$ cat src/rtl/mem_arbiter.sv
// Round-robin arbiter that shares one data-memory port between two masters.
// It also decodes addresses and runs a watchdog, so a bad address or a dead memory returns an error response.
module mem_arbiter #(
    parameter int MEM_BYTES      = 1024,
    parameter int TIMEOUT_CYCLES = 16
) (
    input  logic        clk,
    input  logic        reset,
    input  logic        m0_ready,
    input  logic [31:0] m0_addr,
    input  logic [31:0] m0_wdata,
    input  logic [3:0]  m0_wstrb,
    output logic        m0_valid,
    output logic [31:0] m0_rdata,
    output logic        m0_err,
    input  logic        m1_ready,
    input  logic [31:0] m1_addr,
    input  logic [31:0] m1_wdata,
    input  logic [3:0]  m1_wstrb,
    output logic        m1_valid,
    output logic [31:0] m1_rdata,
    output logic        m1_err,
    output logic        mem_ready,
    output logic [31:0] mem_addr,
    output logic [31:0] mem_wdata,
    output logic [3:0]  mem_wstrb,
    input  logic        mem_valid,
    input  logic [31:0] mem_rdata,
    output logic        owner
);

    localparam int          TW        = (TIMEOUT_CYCLES > 2) ? $clog2(TIMEOUT_CYCLES) : 1;
    localparam logic [31:0] MEM_LIMIT = 32'(MEM_BYTES);
    localparam logic [TW-1:0] TIMER_LAST = TW'(TIMEOUT_CYCLES - 1);

    typedef enum logic [1:0] {
        IDLE = 2'd0,
        BUSY = 2'd1,
        ERR  = 2'd2
    } state_t;

    state_t          state_r;
    state_t          next_state_s;
    logic [TW-1:0]   timer_r;
    logic            any_req_s;
    logic            winner_s;
    logic            addr_ok_s;
    logic            timeout_s;
    logic [31:0]     win_addr_s;
    logic [31:0]     win_wdata_s;
    logic [3:0]      win_wstrb_s;
    logic            resp_valid_s;
    logic            resp_err_s;
    logic [31:0]     resp_rdata_s;

    // Arbitration: on a tie the master that was not granted last wins.
    always_comb begin
        any_req_s = m0_ready | m1_ready;
        if (m0_ready && m1_ready) begin
            winner_s = ~owner;
        end else if (m1_ready) begin
            winner_s = 1'b1;
        end else begin
            winner_s = 1'b0;
        end
        if (winner_s) begin
            win_addr_s  = m1_addr;
            win_wdata_s = m1_wdata;
            win_wstrb_s = m1_wstrb;
        end else begin
            win_addr_s  = m0_addr;
            win_wdata_s = m0_wdata;
            win_wstrb_s = m0_wstrb;
        end
        addr_ok_s = (win_addr_s < MEM_LIMIT);
        timeout_s = (timer_r == TIMER_LAST);
    end

    // State register plus the latched memory request, owner and watchdog timer.
    always_ff @(posedge clk) begin
        if (!reset) begin
            state_r   <= IDLE;
            owner     <= 1'b1;
            mem_ready <= 1'b0;
            mem_addr  <= 32'd0;
            mem_wdata <= 32'd0;
            mem_wstrb <= 4'd0;
            timer_r   <= '0;
        end else begin
            state_r <= next_state_s;
            case (state_r)
                IDLE: begin
                    if (any_req_s) begin
                        owner     <= winner_s;
                        mem_addr  <= win_addr_s;
                        mem_wdata <= win_wdata_s;
                        mem_wstrb <= win_wstrb_s;
                        mem_ready <= addr_ok_s;
                        timer_r   <= '0;
                    end
                end
                BUSY: begin
                    // A response in the timeout cycle still counts as a normal completion.
                    if (mem_valid || timeout_s) begin
                        mem_ready <= 1'b0;
                    end else begin
                        timer_r <= timer_r + TW'(1);
                    end
                end
                ERR:     mem_ready <= 1'b0;
                default: mem_ready <= 1'b0;
            endcase
        end
    end

    // Next-state decision.
    always_comb begin
        next_state_s = state_r;
        case (state_r)
            IDLE: begin
                if (any_req_s) begin
                    next_state_s = addr_ok_s ? BUSY : ERR;
                end else begin
                    next_state_s = IDLE;
                end
            end
            BUSY: begin
                if (mem_valid) begin
                    next_state_s = IDLE;
                end else if (timeout_s) begin
                    next_state_s = ERR;
                end else begin
                    next_state_s = BUSY;
                end
            end
            ERR:     next_state_s = IDLE;
            default: next_state_s = IDLE;
        endcase
    end

    // Response steering; mem_valid outside BUSY is ignored.
    always_comb begin
        resp_valid_s = 1'b0;
        resp_err_s   = 1'b0;
        resp_rdata_s = 32'd0;
        case (state_r)
            BUSY: begin
                if (mem_valid) begin
                    resp_valid_s = 1'b1;
                    resp_rdata_s = mem_rdata;
                end else begin
                    resp_valid_s = 1'b0;
                end
            end
            ERR: begin
                resp_valid_s = 1'b1;
                resp_err_s   = 1'b1;
            end
            default: resp_valid_s = 1'b0;
        endcase
        m0_valid = resp_valid_s & ~owner;
        m0_err   = resp_err_s & ~owner;
        m0_rdata = owner ? 32'd0 : resp_rdata_s;
        m1_valid = resp_valid_s & owner;
        m1_err   = resp_err_s & owner;
        m1_rdata = owner ? resp_rdata_s : 32'd0;
    end

endmodule

$ cat config.mk
export PLATFORM = asap7
export DESIGN_NAME = mem_arbiter
export DESIGN_NICKNAME = d
export VERILOG_FILES = /design/src/rtl/mem_arbiter.sv
export SDC_FILE = /design/constraint.sdc
export NUM_CORES = 1
export LEC_CHECK = 0
export BUFFER_PORTS_ARGS = -buffer_cell BUFx2_ASAP7_75t_R
export CORE_ASPECT_RATIO = 1.4
export CORE_MARGIN = 1
export CORE_UTILIZATION = 50
export CORNER = WC
export DETAILED_ROUTE_END_ITERATION = 10
export PLACE_DENSITY = 0.88
export REMOVE_ABC_BUFFERS = 1
export SYNTH_ARGS = -nofsm -noshare
export SYNTH_HDL_FRONTEND = slang
export SYNTH_SLANG_ARGS = --single-unit
$ cat constraint.sdc
# times in ps, capacitances in fF
create_clock -name clk -period 1140 [get_ports clk]
set_input_delay 57 -clock clk [delete_from_list [all_inputs] [get_ports clk]]
set_output_delay 57 -clock clk [all_outputs]
set_load 1 [all_outputs]
==> reports/results.txt, run 1 <==
Share of the clock period used by the worst path -> 0.583
Drt initial violations -> 128
Simple logic cell fraction of the synthesized area -> 0.356
Ys async rst share -> 0
Number of iterations in the first detailed-routing pass -> 4
Final total negative setup slack -> 0 ps
Number of diodes -> 0
Share of the core filled with cells in the final layout -> 0.614
Die Width -> 12.4 um
Family with the most delay on the worst path -> buffers and inverters
Remaining Overflow, GRT -> 0
Classification of the worst setup path -> reg2out
Status -> finished clean
Hpwl dp -> 1.43 mm
Maximum frequency from static timing analysis -> 1500 MHz
M2 WL -> 589 um
FF+latch count, synth -> 76
Total power per unit cell area -> 1960 nW/um^2
Vias in the first global route -> 5985
Post-Synthesis Cell Area -> 75.9 um^2
Aggregate routed wire length -> 1.82 mm
Clock latency on the worst-skew pair -> 92 ps
TritonCTS clock tree -> built
Sequential element share of the synthesized area -> 0.292
Hold_sp -> mem_valid
Leading area contributor after synthesis -> DFFHQNx1
Overall Global Routing Usage -> 0.103
Post-CTS setup-driven buffer insertion count -> 0
Worst clock skew -> 6.79 ps
Number of placement rows -> 53
Num Clock Sinks -> 76
M4 WL -> 303 um
Cell count of the worst reg-to-reg path -> 6
Ports -> 311
Count of mapped cells out of synthesis -> 665
Most heavily used metal layer in global routing -> M2
# placed instances -> 966
Final critical delay including setup and external delays -> 664 ps
Fraction of the mapped netlist area in adder cells -> 0
Synthesized area per cell -> 0.114 um^2
# nets final -> 1044
Global routing usage on M2 -> 0.200
Overall power of the completed layout -> 0.000179 W
Setup repair after global routing missed its margin -> no
Kind of capture point of the worst setup path -> output pin
Worst slew margin relative to its limit -> 0.0607
Total via count after detailed routing -> 6266
TritonCTS Buffers -> 9
H-tree depth reported by CTS -> 3
Vias per cell -> 6.38
Critical path fanouts, max -> 45
Origin of the critical flop-to-flop path -> state_r[1]
Maximum number of pins on one net before global-route repair -> 73
Main combinational cell family by area after synthesis -> simple AND/OR/NAND/NOR gates
Number of cells on the critical path -> 5
Sink of the worst hold path -> state_r[1]
Root cell of the clock tree -> BUFx4
Chain of cells forming the critical path -> INVx1 > AND3x1 > BUFx2 > AND3x1 > BUFx2
Most frequent standard cell in the layout excluding fill and tap cells -> BUFx2
Count of buffering cells on the critical path with inverters included -> 3
Number of distinct library cells after synthesis -> 25
Final Wtd Congestion -> 0.563
Routed length on M3 -> 779 um
Max clock buf depth -> 2
Top library cells by usage in the layout, fill and taps aside -> BUFx2, AND2x2, INVx1, DFFHQNx1, OR3x1
Dominant cells by area after synthesis -> DFFHQNx1, AND2x2, OA211x2, BUFx6f, OR3x1
Count of hold buffers inserted by post-cts repair -> 0
Worst-case register-to-register setup slack -> 580 ps
Wire length of the first global-routing pass -> 2.76 mm
Placeable core area -> 148 um^2
Final Hold Fails -> 0
Area of the die -> 206 um^2
Number of violations of the max-capacitance limit -> 0
Maximum VDD drop -> 0.000820 V
Gates resized, CTS repair -> 0
Max-slew violation total from the final report -> 0
Average wire per cell in the routed design -> 1.85 um
GRT M3 Usage -> 0.188
P_leak -> 1220 nW
Xor-xnor portion of the synthesized cell area -> 0.00211
# setup viols final -> 0
Critical path's slowest cell -> BUFx2
Fraction of the mapped netlist area in compound gates -> 0.127
GR Layer Usage M4 -> 0.0656
Number of remaining DRC errors -> 0
Initial Utilization -> 0.511
Cell depth of the worst hold path -> 3
Ratio of cells with drive above 1 in the final layout -> 0.629
Worst setup SP type -> flop
Signal arrival time at the worst endpoint -> 607 ps
Clock-pin slew of the registers on the worst-case setup and hold paths -> 38 ps
Fill cell count -> 838
Port bufs -> 310
Commonest register cell after synthesis -> DFFHQNx1
Worst path required time -> 1083 ps
Post-route non-filler standard cell count -> 982
Number of warnings printed during yosys synthesis -> 1
Min-delay worst type -> in2reg
Layout Area Growth over Synthesis -> 20.1%
Share of the synthesized area in the top cell type -> 0.292
Reg2Reg Capture Point -> owner
Slew of the pin with the lowest slew margin -> 301 ps
Detail Route Antenna Nets -> 0
Die outline height -> 16.6 um
Highest cell delay on the worst timing path -> 144 ps
synthesized netlist by cell type, types with 2 or more instances:
cell / n
AND2x2: 139
DFFHQNx1: 76
INVx1: 76
OR3x1: 72
OA211x2: 69
AND3x1: 68
BUFx6f: 53
BUFx3: 39
BUFx2: 28
OR4x1: 13
NOR2x1: 6
OA21x2: 5
NAND2x1: 3
AO21x1: 2
AO32x1: 2
AOI21x1: 2
BUFx4f: 2
INVx2: 2
OR5x1: 2
registers in the layout, summed over array words and instances (netlist names):
signal,count
mem_wstrb,4
mem_wdata,32
timer_r,4
owner,1
mem_ready,1
state_r,2
mem_addr,32
cell families (layout without fill, tap and decap cells):
| kind of cell | count (synthesis) | in the layout |
|---|---|---|
| XOR/XNOR | 1 | 1 |
| AND/OR/NAND/NOR | 305 | 305 |
| flip-flops | 76 | 76 |
| buffers and inverters | 200 | 411 |
| AO/OA/AOI/OAI | 83 | 83 |
cell type report:
type,instances,area [um^2],share of cell area
Clock buffer,14,2.19,0.0240
Tap cell,106,3.09,0.0339
Clock inverter,2,0.204,0.00224
Sequential cell,76,22.2,0.243
Multi-Input combinational cell,389,36.8,0.404
Inverter,78,3.46,0.0379
Timing Repair Buffer,317,23.1,0.254
worst reg2reg max path, stage by stage, from the launching register on:
cell	delay [ps]
DFFHQNx1	113
INVx2	35
OR3x1	127
BUFx3	119
AND2x2	85
AO21x1	36
NAND2x1	17
through the flow:
stage                     hold WS (ps)  worst slack [ps]  instance area [um^2]
after detailed placement          77.8               588                  88.7
after global routing              16.8               452                  91.1
after floorplan                   50.3               425                  62.4
after global placement            77.8               599                  88.7
final                             21.0               476                  91.1
after CTS                         19.5               483                  91.1
power by group:
group          switching, W  internal [W]  total (W)
Clock             0.0000223     0.0000305  0.0000529
Combinational     0.0000226     0.0000297  0.0000534
Sequential       0.00000187     0.0000703  0.0000724
Total             0.0000468      0.000131   0.000179
worst max-delay path by stage:
stage / start / to / slack (ps)
3_5_place_dp: state_r[0] / m0_rdata[24] / 588
4_1_cts: state_r[0] / m0_rdata[24] / 483
5_1_grt: state_r[0] / m0_rdata[24] / 452
6_report: state_r[0] / m1_rdata[24] / 476
2_1_floorplan: owner / state_r[0] / 425
3_3_place_gp: state_r[0] / m0_rdata[6] / 599
per-layer routing:
layer  up-vias  part of all wire
M7           -                 0
M6           0                 0
M5           0             0.080
M4         153              0.17
M3         488              0.43
M2        3081              0.32
M1        2544                 -
(Power assumes the default switching activity.)
==> inputs of run 2 (changes only) <==
- CORE_UTILIZATION: 50 -> 43
- PLACE_DENSITY: 0.88 -> 0.81
- clock period: 1140 -> 610 ps (I/O delays scaled with it)
==> run 2 against run 1 <==
Effect of this change:
- clock power increased by 85%
- via count increased by 0.40%
- clock-buffer cell count decreased by 1
- critical endpoint is now m1_rdata[6]
- sequential power increased by 86%
- cell area increased by 0.54%
- critical path depth unchanged
==> reports/results.txt, run 2 (synthesis gave the netlist of run 1 again) <==
Remaining Overflow, GRT -> 0
Slew of the pin with the lowest slew margin -> 224 ps
Minimum setup slack in the final design -> 70.5 ps
H-tree depth reported by CTS -> 3
Number of remaining DRC errors -> 0
Total power per unit cell area -> 3630 nW/um^2
TritonCTS Buffers -> 9
Die Width -> 13.2 um
Placeable core area -> 172 um^2
Final Hold Fails -> 0
Clock latency on the worst-skew pair -> 92 ps
Maximum number of pins on one net before global-route repair -> 73
Share of the core filled with cells in the final layout -> 0.532
Kind of capture point of the worst setup path -> output pin
Critical path fanouts, max -> 58
Logic gate share of total power -> 0.297
TritonCTS clock tree -> built
Fill cell count -> 924
P_leak -> 1230 nW
Vias in the first global route -> 6050
# placed instances -> 976
Final Wtd Congestion -> 0.552
Average wire per cell in the routed design -> 1.94 um
# nets final -> 1047
Initial Utilization -> 0.441
Signal arrival time at the worst endpoint -> 509 ps
Fraction of power consumed by the clock network -> 0.295
Worst clock skew -> 6.42 ps
Origin of the critical flop-to-flop path -> owner
Portion of total power attributed to sequential cells -> 0.408
Area of the die -> 234 um^2
Root cell of the clock tree -> BUFx4
Reg2Reg Capture Point -> mem_wdata[20]
Worst slew margin relative to its limit -> 0.301
Aggregate routed wire length -> 1.93 mm
Post-route non-filler standard cell count -> 993
Final critical delay including setup and external delays -> 540 ps
Sink of the worst hold path -> mem_ready
Hpwl dp -> 1.50 mm
Worst setup timing slack at the placement stage -> 126 ps
Vias per cell -> 6.34
Cell internal power dissipation -> 0.000242 W
Worst setup SP type -> flop
Maximum frequency from static timing analysis -> 1850 MHz
Sw power -> 0.0000891 W
# setup viols final -> 0
Cell depth of the worst hold path -> 4
Worst-case register-to-register setup slack -> 115 ps
Most frequent standard cell in the layout excluding fill and tap cells -> BUFx2
Wire length of the first global-routing pass -> 2.98 mm
Num Clock Sinks -> 76
Max-slew violation total from the final report -> 0
Worst path required time -> 580 ps
Post-route cell area -> 91.6 um^2
Setup repair after global routing missed its margin -> no
Total via count after detailed routing -> 6291
Number of violations of the max-capacitance limit -> 0
Die outline height -> 17.7 um
Gates resized, CTS repair -> 0
Number of diodes -> 0
Detail Route Antenna Nets -> 0
Source of the critical timing path -> state_r[0]
Ports -> 311
Number of placement rows -> 57
Final total negative setup slack -> 0 ps
Share of the clock period used by the worst path -> 0.884
Clock-pin slew of the registers on the worst-case setup and hold paths -> 38 ps
Layout Area Growth over Synthesis -> 20.7%
Number of iterations in the first detailed-routing pass -> 4
Status -> finished clean
Ratio of cells with drive above 1 in the final layout -> 0.630
Drt initial violations -> 110
Overall Global Routing Usage -> 0.0970
Biggest regs -> mem_addr (32), mem_wdata (32)
Min-delay worst type -> in2reg
Post-detailed-placement cell area -> 89.2 um^2
Cell count of the worst reg-to-reg path -> 5
Max clock buf depth -> 2
Classification of the worst setup path -> reg2out
Hold_sp -> m1_addr[13]
Port bufs -> 310
Switching power share of the total -> 0.268
Top library cells by usage in the layout, fill and taps aside -> BUFx2, AND2x2, INVx1, DFFHQNx1, OR3x1
Maximum VDD drop -> 0.00239 V
## run 2: cell count changes in the layout (fill, tap and decap cells not counted)
cell / before / now
INVx3: 0 / 2
BUFx4f: 1 / 0
BUFx5: 0 / 3
INVx5: 2 / 1
BUFx2: 316 / 317
BUFx3: 2 / 1
## run 2: layout make-up
cell class                      instances  area, um^2  share of cell area
Multi-Input combinational cell        389        36.8               0.402
Timing Repair Buffer                  320        23.5               0.256
Sequential cell                        76        22.2               0.242
Inverter                               78        3.46              0.0377
Tap cell                              114        3.32              0.0363
Clock buffer                           13        2.07              0.0226
Clock inverter                          3       0.248             0.00271
## run 2: per-layer routing
layer | up-vias | global-route usage | routed length, um
M4 | 142 | 0.0517 | 256
M6 | 0 | 0 | 0
M1 | 2550 | - | -
M5 | 0 | 0.0532 | 154
M2 | 3100 | 0.196 | 662
M3 | 499 | 0.180 | 852
M7 | - | 0 | 0
## run 2: power groups by stage
stage | clock network (W) | registers [W] | logic (W)
6_report | 0.0000980 | 0.000135 | 0.0000988
5_1_grt | 0.000103 | 0.000136 | 0.000104
4_1_cts | 0.0000993 | 0.000135 | 0.0000991
3_5_place_dp | 0 | 0.000140 | 0.0000989
3_3_place_gp | 0 | 0.000140 | 0.0000984
2_1_floorplan | 0 | 0.000140 | 0.0000616
## run 2: worst max-delay path by stage
stage,endpoint,depth (start not counted)
global route,m1_rdata[6],5
global placement,mem_wstrb[2],5
floorplan,state_r[0],4
CTS,m0_rdata[1],5
finish,m1_rdata[6],5
detailed placement,mem_wdata[12],5
## run 2: worst max-delay path: stages (launching register included)
cell and delay [ps]:
DFFHQNx1 110, INVx1 36, AND3x1 77, BUFx5 93, AND3x1 53, BUFx2 31
## run 2: timing repair
item                      CTS  global route
hold buffers                1             0
hold endpoints to repair    1             0
setup buffers               0             0
## run 2: stage by stage
stage          hold slack, ps  power (W)
3_5_place_dp             78.3   0.000239
2_1_floorplan            23.8   0.000202
4_1_cts                  10.6   0.000334
3_3_place_gp             77.6   0.000238
5_1_grt                  10.7   0.000342
6_report                 11.6   0.000332
==> inputs of run 3 (changes only) <==
- CORE_UTILIZATION: 43 -> 50
- PLACE_DENSITY: 0.81 -> 0.88
- clock period: 610 -> 660 ps (I/O delays scaled with it)
==> run 3 against run 2 <==
Effect of this change:
- sequential share of layout area up 0.062 points
- clock skew up 0.24 ps
- flip-flop and latch count unchanged
- highest routed layer unchanged
- sequential power down 7%
- combinational power down 7.6%
- non-clock buffer count unchanged
- routed wire length down 5.2%
==> reports/results.txt, run 3 (synthesis gave the netlist of run 1 again) <==
Final total negative setup slack -> 0 ps
Vias in the first global route -> 6039
Worst clock skew -> 6.66 ps
Count of buffering cells on the critical path with inverters included -> 3
Area of the die -> 206 um^2
Final Wtd Congestion -> 0.563
Worst setup SP type -> flop
Highest cell delay on the worst timing path -> 126 ps
Ports -> 311
Final Hold Fails -> 0
Worst-case register-to-register setup slack -> 182 ps
Signal arrival time at the worst endpoint -> 521 ps
Final hold slack -> 20.6 ps
Final critical delay including setup and external delays -> 554 ps
Post-route cell area -> 91.4 um^2
Maximum frequency from static timing analysis -> 1810 MHz
Classification of the worst setup path -> reg2out
Share of the clock period used by the worst path -> 0.839
Average wire per cell in the routed design -> 1.85 um
Initial Utilization -> 0.511
Worst slew margin relative to its limit -> 0.216
Wire length of the first global-routing pass -> 2.79 mm
Minimum setup slack in the final design -> 106 ps
Slew of the pin with the lowest slew margin -> 251 ps
Setup repair after global routing missed its margin -> no
Biggest regs -> mem_addr (32), mem_wdata (32)
Total via count after detailed routing -> 6258
P_leak -> 1230 nW
Maximum VDD drop -> 0.00131 V
Drt initial violations -> 134
Chain of cells forming the critical path -> BUFx2 > INVx2 > AND3x1 > BUFx2
Port bufs -> 310
Number of violations of the max-capacitance limit -> 0
Max clock buf depth -> 2
Min-delay worst type -> in2reg
Cell mode on critical path -> BUFx2
Total power per unit cell area -> 3340 nW/um^2
Number of iterations in the first detailed-routing pass -> 4
Number of placement rows -> 53
Critical path's slowest cell -> INVx2
Die Width -> 12.4 um
Overall Global Routing Usage -> 0.104
Placeable core area -> 148 um^2
Post-CTS setup-driven buffer insertion count -> 0
M4 WL -> 305 um
Worst path required time -> 627 ps
Post-detailed-placement cell area -> 89.0 um^2
Family with the most delay on the worst path -> buffers and inverters
Clock latency on the worst-skew pair -> 92 ps
Vias per cell -> 6.35
Number of remaining DRC errors -> 0
Highest signal layer in the routed design -> M5
Maximum number of pins on one net before global-route repair -> 73
H-tree depth reported by CTS -> 3
Most frequent standard cell in the layout excluding fill and tap cells -> BUFx2
Num Clock Sinks -> 76
Top library cells by usage in the layout, fill and taps aside -> BUFx2, AND2x2, INVx1, DFFHQNx1, OR3x1
Layout Area Growth over Synthesis -> 20.4%
Root cell of the clock tree -> BUFx4
Number of diodes -> 0
Detail Route Antenna Nets -> 0
Kind of capture point of the worst setup path -> output pin
Die outline height -> 16.6 um
Max-slew violation total from the final report -> 0
Ratio of cells with drive above 1 in the final layout -> 0.630
Clock-pin slew of the registers on the worst-case setup and hold paths -> 37 ps
# nets final -> 1047
Share of the core filled with cells in the final layout -> 0.616
# setup viols final -> 0
Routed length on M3 -> 796 um
TritonCTS clock tree -> built
Fill cell count -> 772
Hpwl dp -> 1.45 mm
Critical path fanouts, max -> 36
Status -> finished clean
Remaining Overflow, GRT -> 0
M2 WL -> 576 um
TritonCTS Buffers -> 9
Aggregate routed wire length -> 1.82 mm
Worst setup timing slack at the placement stage -> 193 ps
run 3: where the power goes:
group          leakage (nW)  switching, W  internal, W
Combinational           970     0.0000392    0.0000511
Clock                  43.7     0.0000385    0.0000508
Sequential              216    0.00000314     0.000121
run 3: through the flow:
stage | cells | power (W)
2_1_floorplan | 543 | 0.000187
3_3_place_gp | 968 | 0.000219
3_5_place_dp | 968 | 0.000220
4_1_cts | 985 | 0.000307
5_1_grt | 985 | 0.000315
6_report | 985 | 0.000305
run 3: final cells by class:
class	count	area (um^2)	share of cell area
Sequential cell	76	22.2	0.243
Multi-Input combinational cell	389	36.8	0.403
Clock inverter	3	0.248	0.00271
Clock buffer	13	2.07	0.0227
Timing Repair Buffer	320	23.5	0.257
Inverter	78	3.46	0.0378
Tap cell	106	3.09	0.0338
run 3: routing by layer:
layer | vias to the layer above | GRT usage
M2 | 3045 | 0.200
M7 | - | 0
M5 | 0 | 0.0550
M6 | 0 | 0
M3 | 509 | 0.194
M1 | 2550 | -
M4 | 154 | 0.0634
run 3: worst register-to-register path, stage delays in order (launching register included):
cell	delay, ps
DFFHQNx1	109
AND2x2	47
OA21x2	124
BUFx3	116
OA211x2	61
run 3: what timing repair did:
action	4_1_cts	5_1_grt
hold endpoints to repair	1	0
gates resized for setup	0	0
hold buffers	1	0
run 3: path summary, 6_finish.rpt:
| kind | start | to | depth (start not counted) |
|---|---|---|---|
| hold reg to reg | timer_r[3] | timer_r[3] | 1 |
| setup reg to reg | state_r[0] | mem_addr[6] | 4 |
| hold / removal | m0_addr[13] | mem_ready | 4 |
| setup / recovery | owner | m1_rdata[31] | 4 |
